===== src/rtl/pipe_skid_reg.sv =====
// Two-entry skid-buffered pipeline stage register; optional statistics via PIPE_REG_STATS_EN.
// Latency 1 cycle; IN_READY registered (low only in SKID), BUSYWAIT freezes, FLUSH empties.
module pipe_skid_reg #(
    parameter int DATA_WIDTH = 32,
    parameter int CTRL_WIDTH = 8,
    parameter int CNT_WIDTH  = 16
) (
    input  logic                  CLK,
    input  logic                  RESET,
    input  logic                  IN_VALID,
    output logic                  IN_READY,
    input  logic [DATA_WIDTH-1:0] IN_DATA,
    input  logic [CTRL_WIDTH-1:0] IN_CTRL,
    output logic                  OUT_VALID,
    input  logic                  OUT_READY,
    output logic [DATA_WIDTH-1:0] OUT_DATA,
    output logic [CTRL_WIDTH-1:0] OUT_CTRL,
    input  logic                  BUSYWAIT,
    input  logic                  FLUSH,
    output logic [CNT_WIDTH-1:0]  STALL_CNT,
    output logic [CNT_WIDTH-1:0]  BUBBLE_CNT
);

    localparam logic [1:0] ST_EMPTY = 2'd0;
    localparam logic [1:0] ST_FULL  = 2'd1;
    localparam logic [1:0] ST_SKID  = 2'd2;

    logic [1:0]            state_q, state_d;
    logic                  in_ready_q, in_ready_d;
    logic [DATA_WIDTH-1:0] main_data_q, main_data_d, skid_data_q, skid_data_d;
    logic [CTRL_WIDTH-1:0] main_ctrl_q, main_ctrl_d, skid_ctrl_q, skid_ctrl_d;
    logic                  out_valid;
    logic                  in_fire, out_fire;

    assign out_valid = (state_q == ST_FULL) || (state_q == ST_SKID);
    assign in_fire   = IN_VALID & in_ready_q & ~BUSYWAIT;
    assign out_fire  = out_valid & OUT_READY & ~BUSYWAIT;

    always_comb begin
        state_d     = state_q;
        main_data_d = main_data_q;
        main_ctrl_d = main_ctrl_q;
        skid_data_d = skid_data_q;
        skid_ctrl_d = skid_ctrl_q;
        case (state_q)
            ST_EMPTY: begin
                if (in_fire) begin
                    state_d     = ST_FULL;
                    main_data_d = IN_DATA;
                    main_ctrl_d = IN_CTRL;
                end
            end
            ST_FULL: begin
                if (in_fire && out_fire) begin
                    main_data_d = IN_DATA;
                    main_ctrl_d = IN_CTRL;
                end else if (in_fire) begin
                    state_d     = ST_SKID;
                    skid_data_d = IN_DATA;
                    skid_ctrl_d = IN_CTRL;
                end else if (out_fire) begin
                    state_d = ST_EMPTY;
                end
            end
            ST_SKID: begin
                if (out_fire) begin
                    state_d     = ST_FULL;
                    main_data_d = skid_data_q;
                    main_ctrl_d = skid_ctrl_q;
                end
            end
            default: state_d = ST_EMPTY;
        endcase
        // Flush overrides everything, including a frozen stage and a same-edge input beat.
        if (FLUSH) begin
            state_d     = ST_EMPTY;
            main_data_d = main_data_q;
            skid_data_d = skid_data_q;
            main_ctrl_d = '0;
            skid_ctrl_d = '0;
        end
    end

    assign in_ready_d = (state_d != ST_SKID);

    always_ff @(posedge CLK or negedge RESET) begin
        if (!RESET) begin
            state_q     <= ST_EMPTY;
            in_ready_q  <= 1'b1;
            main_data_q <= '0;
            main_ctrl_q <= '0;
            skid_data_q <= '0;
            skid_ctrl_q <= '0;
        end else begin
            state_q     <= state_d;
            in_ready_q  <= in_ready_d;
            main_data_q <= main_data_d;
            main_ctrl_q <= main_ctrl_d;
            skid_data_q <= skid_data_d;
            skid_ctrl_q <= skid_ctrl_d;
        end
    end

    assign IN_READY  = in_ready_q;
    assign OUT_VALID = out_valid;
    assign OUT_DATA  = main_data_q;
    assign OUT_CTRL  = out_valid ? main_ctrl_q : '0;

`ifdef PIPE_REG_STATS_EN
    logic [CNT_WIDTH-1:0] stall_cnt_q, bubble_cnt_q;

    always_ff @(posedge CLK or negedge RESET) begin
        if (!RESET) begin
            stall_cnt_q  <= '0;
            bubble_cnt_q <= '0;
        end else begin
            if (out_valid && (!OUT_READY || BUSYWAIT) && (stall_cnt_q != '1))
                stall_cnt_q <= stall_cnt_q + 1'b1;
            if (!out_valid && (bubble_cnt_q != '1))
                bubble_cnt_q <= bubble_cnt_q + 1'b1;
        end
    end

    assign STALL_CNT  = stall_cnt_q;
    assign BUBBLE_CNT = bubble_cnt_q;
`else
    assign STALL_CNT  = '0;
    assign BUBBLE_CNT = '0;
`endif

endmodule


===== config.mk =====
export PLATFORM = asap7
export DESIGN_NAME = pipe_skid_reg
export DESIGN_NICKNAME = d
export VERILOG_FILES = /design/src/rtl/pipe_skid_reg.sv
export SDC_FILE = /design/constraint.sdc
export NUM_CORES = 1
export LEC_CHECK = 0
export ABC_AREA = 1
export BUFFER_PORTS_ARGS = -buffer_cell BUFx2_ASAP7_75t_R
export CAP_MARGIN = 20
export CORE_UTILIZATION = 56
export CORNER = WC
export CTS_CLUSTER_SIZE = 8
export DETAILED_ROUTE_END_ITERATION = 10
export PLACE_DENSITY = 0.83
export SYNTH_ARGS = -nofsm -noshare
export SYNTH_HDL_FRONTEND = slang
export SYNTH_SLANG_ARGS = --single-unit

===== constraint.sdc =====
# times in ps, capacitances in fF
create_clock -name CLK -period 450 [get_ports CLK]
set_input_delay 112.5 -clock CLK [delete_from_list [all_inputs] [get_ports CLK]]
set_output_delay 112.5 -clock CLK [all_outputs]
set_load 0.5 [all_outputs]

==> impl_metrics.toml, run 1 <==
[run_status]
outcome = "finished, violations left"
failed_checks = "negative setup slack"

[cells_and_area]
n_antenna_cell = 0
fillCellCount = 630
nets = 752
drive_gt1_share_pct = 23.9
areaGrowthSynthToFinish_pct = 22.2

[power_and_ir_drop]
swShare_pct = 32.9
clockPowerShare_pct = 19.7
ir_drop_mv = 4.52
cellPowerDensity_nw_per_um2 = 6880
power_switching_uw = 195
combPwrFrac_pct = 35.6
total_power_uw = 593
p_seq_share_pct = 44.6
total_leakage_power_nw = 813
internal_power_uw = 397

[sta]
layout_min_cycle_time_ps = 466
max_freq_mhz = 2140
setup_violations = 8
finClkSkew_ps = 6.14
rsz0062_at_grt = "yes"
slew_headroom_pct = 53.9
tightest_slew_ps = 148
finalMaxSlewViolations = 0
hold_viol = 0
fin_crit_sh_pct = 104
timing.final.ws_setup_ps = -16.5

[detailed_routing]
ant_nets = 0
drt_pass1_iterations = 3
vias = 4835
drcViolationCount = 0
first_iter_violations = 92
avgRoutedWirePerCell_um = 1.62
wirelength_um = 1290
viasPerCell = 6.10

[die]
pin_count = 120
fp.dieArea_um2 = 175
fp.dieH_um = 13.2
die_x_um = 13.2
num_rows = 41
initial_core_util_pct = 57.0
core-area_um2 = 124

[clock_network]
clk_latency_ps = 92
cts_hold_buf = 0
clockRootBuffer = "BUFx4"
path_clk_slew_ps = 38
tritoncts = "built"
cts_sinks = 83
htree_levels = 3
cts_buffer_depth = 2
cts_inserted_buffers = 9

[setup_path]
cp_data_arrival_time_ps = 354
rrSetupSlack_ps = 11
r2r_cells = 8
startpoint = "state_q[0]$_DFF_PN0_"
r2r_start = "state_q[0]$_DFF_PN0_"
required_ps = 338
endpoint_kind = "output pin"
critPathKind = "register to output pin"
worst-path-max-fanout = 5
start_kind = "register"

[logic_synthesis]
yosys_warnings = 1
synth.distinct_cells = 24
synth.avg_cell_area_um2 = 0.137
synth_seq_cells = 83
netlist_area_um2 = 70.5
synthCells = 514
ys_seq_area_share_pct = 44.6

[global_routing]
groute.usage.overall_pct = 8.97
grt_overflow = 0
grt_pass1_vias = 4633
grt_pass1_wl_um = 2080
grt_max_degree = 41

[placed_design]
place_hpwl_um = 933
pre_cts_ws_ps = 3.34
place_congestion = 0.556
io_buffers = 87

[worst_hold_path]
hold_path.class = "primary input to asynchronous set/reset pin"

[job]
cap_violations = 0
-- sequential cells by signal, indices dropped and copies added (netlist names) --
signal / flops
IN_READY: 1
OUT_DATA: 32
main_ctrl_q: 8
skid_ctrl_q: 8
skid_data_q: 32
state_q: 2
-- stage by stage --
stage          TNS (ps)  cells  util, %  hold WS (ps)  cell area [um^2]
5_1_grt            -347    793     69.6          40.6              86.2
3_3_place_gp          0    761     65.9          82.8              81.6
2_1_floorplan         0    627        -          69.7              75.4
4_1_cts            -358    779     68.1          43.0              84.3
6_report           -115    793     69.6          42.3              86.2
3_5_place_dp          0    761     65.9          83.2              81.6
-- cells by family (layout without fill, tap and decap cells) --
logic type	count (synthesis)	count (layout)	synth area share (%)
simple gates	186	186	26.6
xor+xnor	1	2	0.228
buf+inv	124	207	11.7
flops	83	83	44.6
compound gates	118	118	16.8
other cells	2	115	0.124
-- cells in the mapped netlist --
cell,n,area share [%]
INVx1,62,3.8
AO21x2,18,2.6
TIEHIx1,1,0.062
NAND3x1,32,7.3
BUFx6f,3,0.62
OA21x2,1,0.14
XNOR2x2,1,0.23
AOI21x1,4,0.66
BUFx3,11,1.4
BUFx4f,1,0.17
NAND2x1,73,9.1
TIELOx1,1,0.062
BUFx12f,3,1.1
AO21x1,65,8.1
NOR2x1,76,9.4
OR2x2,1,0.12
NOR2x2,1,0.21
AND3x1,2,0.25
OAI22x1,8,1.7
DFFASRHQNx1,83,45
BUFx2,43,4.4
OAI21x1,22,3.6
NAND2x2,1,0.21
INVx3,1,0.10
-- per-layer routing --
| metal | up-vias | GRT usage [%] | wire, um |
|---|---|---|---|
| M1 | 1849 | - | - |
| M2 | 2587 | 19.7 | 464 |
| M3 | 331 | 18.3 | 628 |
| M4 | 68 | 3.23 | 138 |
| M5 | 0 | 2.95 | 57 |
| M6 | 0 | 0 | 0 |
| M7 | - | 0 | 0 |
-- critical path, stage by stage, from the launching register on --
cell and delay, ps:
DFFASRHQNx1 103, BUFx3 41, XNOR2x2 61, NOR2x1 25
BUFx3 31
-- area by class of cell --
type | count | area [um^2] | area share (%)
Inverter | 63 | 2.78 | 3.23
Timing Repair Buffer | 128 | 11.5 | 13.4
Clock inverter | 2 | 0.175 | 0.203
Multi-Input combinational cell | 306 | 31.0 | 35.9
Clock buffer | 14 | 1.82 | 2.12
Sequential cell | 83 | 31.5 | 36.5
Tap cell | 82 | 2.39 | 2.78
Tie cell | 115 | 5.03 | 5.84
-- power groups by stage --
stage                     combinational, mW  sequential (mW)  clock [mW]
after floorplan                       0.154            0.265           0
after global placement                0.199            0.268           0
after detailed placement              0.202            0.269           0
after CTS                             0.206            0.265       0.118
after global routing                  0.224            0.267       0.125
final                                 0.211            0.265       0.117
-- timing repair --
action,CTS,global route
pin swaps,1,4
gates resized for setup,14,15
gates cloned,1,3
setup buffers,2,11
endpoints found under the setup margin,9,71
-- worst paths after layout --
| kind | endpoint |
|---|---|
| max | OUT_CTRL[5] |
| min | skid_data_q[28]$_DFFE_PN0P_ |
| max reg2reg | skid_data_q[10]$_DFFE_PN0P_ |
| min reg2reg | skid_ctrl_q[6]$_DFFE_PN0P_ |
| max in group asynchronous | skid_data_q[22]$_DFFE_PN0P_ |
| min in group CLK | skid_ctrl_q[6]$_DFFE_PN0P_ |
-- cell usage in the layout (no fill, tap or decap), drive strengths merged, types with 8 or more instances in the layout --
cell type    n
BUF        142
DFFASRHQN   83
TIEHI       83
AO21        83
NOR2        77
NAND2       74
INV         65
NAND3       32
TIELO       32
OAI21       22
OAI22        8
(Power assumes the default switching activity.)
==> inputs of run 2 (changes only) <==
ABC_CLOCK_PERIOD_IN_PS = 578   (was unset)
CORE_UTILIZATION = 60   (was 56)
PLACE_DENSITY = 0.87   (was 0.83)
TNS_END_PERCENT = 1   (was unset)
clock period = 578 ps   (was 450 ps; I/O delays follow)
==> impl_metrics.toml, run 2 (synthesized netlist as in run 1, its figures left out) <==
[global_routing]
grt_pass1_vias = 4499
grt_max_degree = 59
groute.usage.overall_pct = 9.40
grt_overflow = 0
grt_pass1_wl_um = 2030

[setup_path]
crit_buf_inv = 1
path_delay_family = "flip-flops"
cp_data_arrival_time_ps = 382
required_ps = 434
endpoint_kind = "output pin"
critPathKind = "register to output pin"
start_kind = "register"
critPathSlowestCell = "DFFASRHQNx1"
path_depth = 3
crit_chain = "XNOR2x2 -> NOR2x1 -> BUFx2"
crit_path_max_incr_delay_ps = 134
r2r_cells = 6
worst-path-max-fanout = 10

[clock_network]
cts_buffer_depth = 2
clockRootBuffer = "BUFx4"
cts_hold_buf = 0
cts_inserted_buffers = 9
cts-resized-gates = 0
cts_sinks = 83
clk_latency_ps = 92
path_clk_slew_ps = 38
tritoncts = "built"
htree_levels = 3
cts_setup_buffers = 0

[detailed_routing]
top_layer = "M5"
avgRoutedWirePerCell_um = 1.62
wl_m2_um = 401
ant_nets = 0
first_iter_violations = 104
drt_pass1_iterations = 4
dr_wl_m3_um = 612
drcViolationCount = 0
viasPerCell = 6.17
wirelength_um = 1230
dr_wl_m4_um = 145
vias = 4679

[power_and_ir_drop]
cellPowerDensity_nw_per_um2 = 5470
total_leakage_power_nw = 694
ir_drop_mv = 2.86

[placed_design]
place_congestion = 0.568
place_hpwl_um = 917
dpl_cell_area_um2 = 79.9
io_buffers = 87
placed_cells = 742
pre_cts_ws_ps = 48.1

[die]
initial_core_util_pct = 62.0
die_x_um = 12.8
fp.dieArea_um2 = 165
core-area_um2 = 114
num_rows = 39
pin_count = 120
fp.dieH_um = 12.8

[sta]
setup_violations = 0
rsz0062_at_grt = "no"
layout_min_cycle_time_ps = 526
hold_viol = 0
max_freq_mhz = 1900
fin_crit_sh_pct = 91.1
timing.final.ws_setup_ps = 51.7
tightest_slew_ps = 210
finalMaxSlewViolations = 0
fin_tns_setup_ps = 0
finClkSkew_ps = 5.26
slew_headroom_pct = 34.4

[cells_and_area]
drive_gt1_share_pct = 20.3
final_common_cell = "BUFx2"
nets = 721
fin_area_um2 = 81.8
areaGrowthSynthToFinish_pct = 16.0
fin_util_pct = 71.9
layout_common_cells = "BUFx2, DFFASRHQNx1, TIEHIx1"
n_antenna_cell = 0
fillCellCount = 615
stdcell_count = 758

[worst_hold_path]
holdPathStages = 3
hold_path.class = "primary input to register"

[run_status]
outcome = "finished clean"

[job]
cap_violations = 0
## run 2: worst paths after layout
check	startpoint	endpoint	slack [ps]
max in group asynchronous	RESET	OUT_DATA[22]$_DFFE_PN0P_	346
max reg2reg	state_q[0]$_DFF_PN0_	skid_data_q[30]$_DFFE_PN0P_	78
min reg2reg	skid_ctrl_q[0]$_DFFE_PN0P_	skid_ctrl_q[0]$_DFFE_PN0P_	81
min	IN_CTRL[1]	skid_ctrl_q[1]$_DFFE_PN0P_	77
min in group asynchronous	RESET	OUT_DATA[30]$_DFFE_PN0P_	89
max	state_q[0]$_DFF_PN0_	OUT_CTRL[2]	52
## run 2: layout make-up
class	instances	area, um^2	area share (%)
inverters	63	2.78	3.41
tie cells	115	5.03	6.15
flip-flops and latches	83	31.5	38.5
repair buffers	98	7.64	9.35
well taps	78	2.27	2.78
clock buffers	13	1.62	1.98
clock inverters	3	0.233	0.285
multi-input cells	305	30.7	37.6
## run 2: worst min-delay path: stages
cell and delay (ps):
BUFx2 23, INVx1 15, OAI22x1 15
## run 2: per-layer routing
layer | global-route usage (%) | up-vias
M1 | - | 1786
M2 | 20.5 | 2495
M3 | 18.7 | 312
M4 | 3.13 | 86
M5 | 3.99 | 0
M6 | 0 | 0
M7 | 0 | -
## run 2: through the flow
stage | total power, mW | hold WS (ps)
finish | 0.447 | 76.7
global route | 0.464 | 72.5
CTS | 0.449 | 75.3
detailed placement | 0.364 | 81.7
global placement | 0.360 | 81.4
floorplan | 0.326 | 79.1
## run 2: where the power goes
group	leakage, nW	switching (mW)	internal (mW)	total, mW
registers	193	0.0268	0.180	0.207
logic	469	0.0785	0.0745	0.153
clock network	31.6	0.0449	0.0419	0.0868
==> inputs of run 3 (changes only) <==
CORE_UTILIZATION = 30   (was 60)
GPL_TIMING_DRIVEN = 0   (was unset)
PLACE_DENSITY = unset   (was 0.87)
==> impl_metrics.toml, run 3 (synthesized netlist as in run 1, its figures left out) <==
[clock_network]
cts_buffer_depth = 2
cts_setup_buffers = 0
cts_sinks = 83
cts-resized-gates = 0
tritoncts = "built"
cts_hold_buf = 0
cts_inserted_buffers = 9
clockRootBuffer = "BUFx4"
clk_latency_ps = 94
htree_levels = 3
path_clk_slew_ps = 40

[die]
num_rows = 56
fp.dieArea_um2 = 300
initial_core_util_pct = 30.5
die_x_um = 17.3
core-area_um2 = 231
pin_count = 120
fp.dieH_um = 17.3

[setup_path]
r2r_cells = 7
rrSetupSlack_ps = 107
endpoint_kind = "output pin"
start_kind = "register"
required_ps = 434
worst-path-max-fanout = 10
critPathKind = "register to output pin"
r2r_start = "state_q[1]$_DFF_PN0_"
rr_endpoint = "main_ctrl_q[6]$_DFFE_PN0P_"
cp_data_arrival_time_ps = 376

[cells_and_area]
layout_common_cells = "BUFx2, DFFASRHQNx1, TIEHIx1"
areaGrowthSynthToFinish_pct = 24.0
multi_input_area_um2 = 30.7
n_antenna_cell = 0
drive_gt1_share_pct = 26.0
seq_area_um2 = 31.5
final_common_cell = "BUFx2"
fillCellCount = 1207
nets = 773

[detailed_routing]
avgRoutedWirePerCell_um = 1.69
drt_pass1_iterations = 4
viasPerCell = 5.45
wirelength_um = 1420
ant_nets = 0
drcViolationCount = 0
first_iter_violations = 110
vias = 4600

[power_and_ir_drop]
total_leakage_power_nw = 837
cellPowerDensity_nw_per_um2 = 5110
ir_drop_mv = 1.41
total_power_uw = 446

[sta]
rsz0062_at_grt = "no"
finClkSkew_ps = 6.83
layout_min_cycle_time_ps = 520
hold_viol = 0
fin_tns_setup_ps = 0
fin_crit_sh_pct = 90.0
finalMaxSlewViolations = 0
tightest_slew_ps = 155
max_freq_mhz = 1920
setup_violations = 0
slew_headroom_pct = 51.7

[placed_design]
place_hpwl_um = 1070
io_buffers = 87
place_congestion = 0.533

[global_routing]
grt_pass1_vias = 4588
grt_overflow = 0
grt_pass1_wl_um = 2280
groute.usage.overall_pct = 6.01
grt_max_degree = 32

[worst_hold_path]
hold_path.class = "primary input to asynchronous set/reset pin"

[run_status]
outcome = "finished clean"

[job]
cap_violations = 0
-- run 3: cell count changes in the layout (fill, tap and decap cells not counted), sizes merged --
cell	before	now
BUF	111	163
-- run 3: per-stage QoR --
| step | cells | hold slack [ps] | area [um^2] | setup WS (ps) | utilization (%) |
|---|---|---|---|---|---|
| after global placement | 826 | 81.2 | 85.0 | 61.5 | 36.8 |
| after detailed placement | 828 | 81.9 | 85.7 | 61.3 | 37.1 |
| final | 844 | 64.1 | 87.4 | 57.8 | 37.8 |
| after global routing | 844 | 57.8 | 87.4 | 30.8 | 37.8 |
| after floorplan | 627 | 79.1 | 75.4 | 127 | - |
| after CTS | 844 | 60.0 | 87.4 | 49.8 | 37.8 |
-- run 3: metal layers --
layer,wire length (um),vias up,track usage (%)
M7,0,-,0
M6,0,0,0
M5,105,2,3.13
M4,105,105,2.30
M3,667,199,11.5
M2,546,2404,12.7
M1,-,1890,-
-- run 3: worst max path at each step --
stage	startpoint	endpoint	slack, ps	depth (start not counted)
3_5_place_dp	BUSYWAIT	OUT_DATA[4]$_DFFE_PN0P_	61	9
2_1_floorplan	BUSYWAIT	OUT_DATA[0]$_DFFE_PN0P_	127	8
4_1_cts	state_q[1]$_DFF_PN0_	OUT_CTRL[0]	50	3
5_1_grt	state_q[0]$_DFF_PN0_	OUT_CTRL[0]	31	4
3_3_place_gp	BUSYWAIT	OUT_DATA[31]$_DFFE_PN0P_	62	9
6_report	state_q[1]$_DFF_PN0_	OUT_CTRL[0]	58	3
-- run 3: worst max-delay path: stages (launching register included) --
cell         delay, ps
DFFASRHQNx1        124
XNOR2x2             86
NOR2x1              34
BUFx2               35
-- run 3: layout make-up --
| type | count | share of cell area, % |
|---|---|---|
| plain buffers | 61 | 6.22 |
| inverters | 63 | 3.19 |
| clock buffers | 13 | 1.65 |
| well taps | 112 | 3.74 |
| repair buffers | 89 | 8.02 |
| multi-input cells | 305 | 35.1 |
| tie cells | 115 | 5.76 |
| flip-flops and latches | 83 | 36.0 |
| clock inverters | 3 | 0.284 |
-- run 3: power breakdown --
part	switching, mW	leakage [nW]	internal, mW
clock	0.0452	28.2	0.0367
sequential	0.0248	193	0.180
combinational	0.0801	616	0.0792
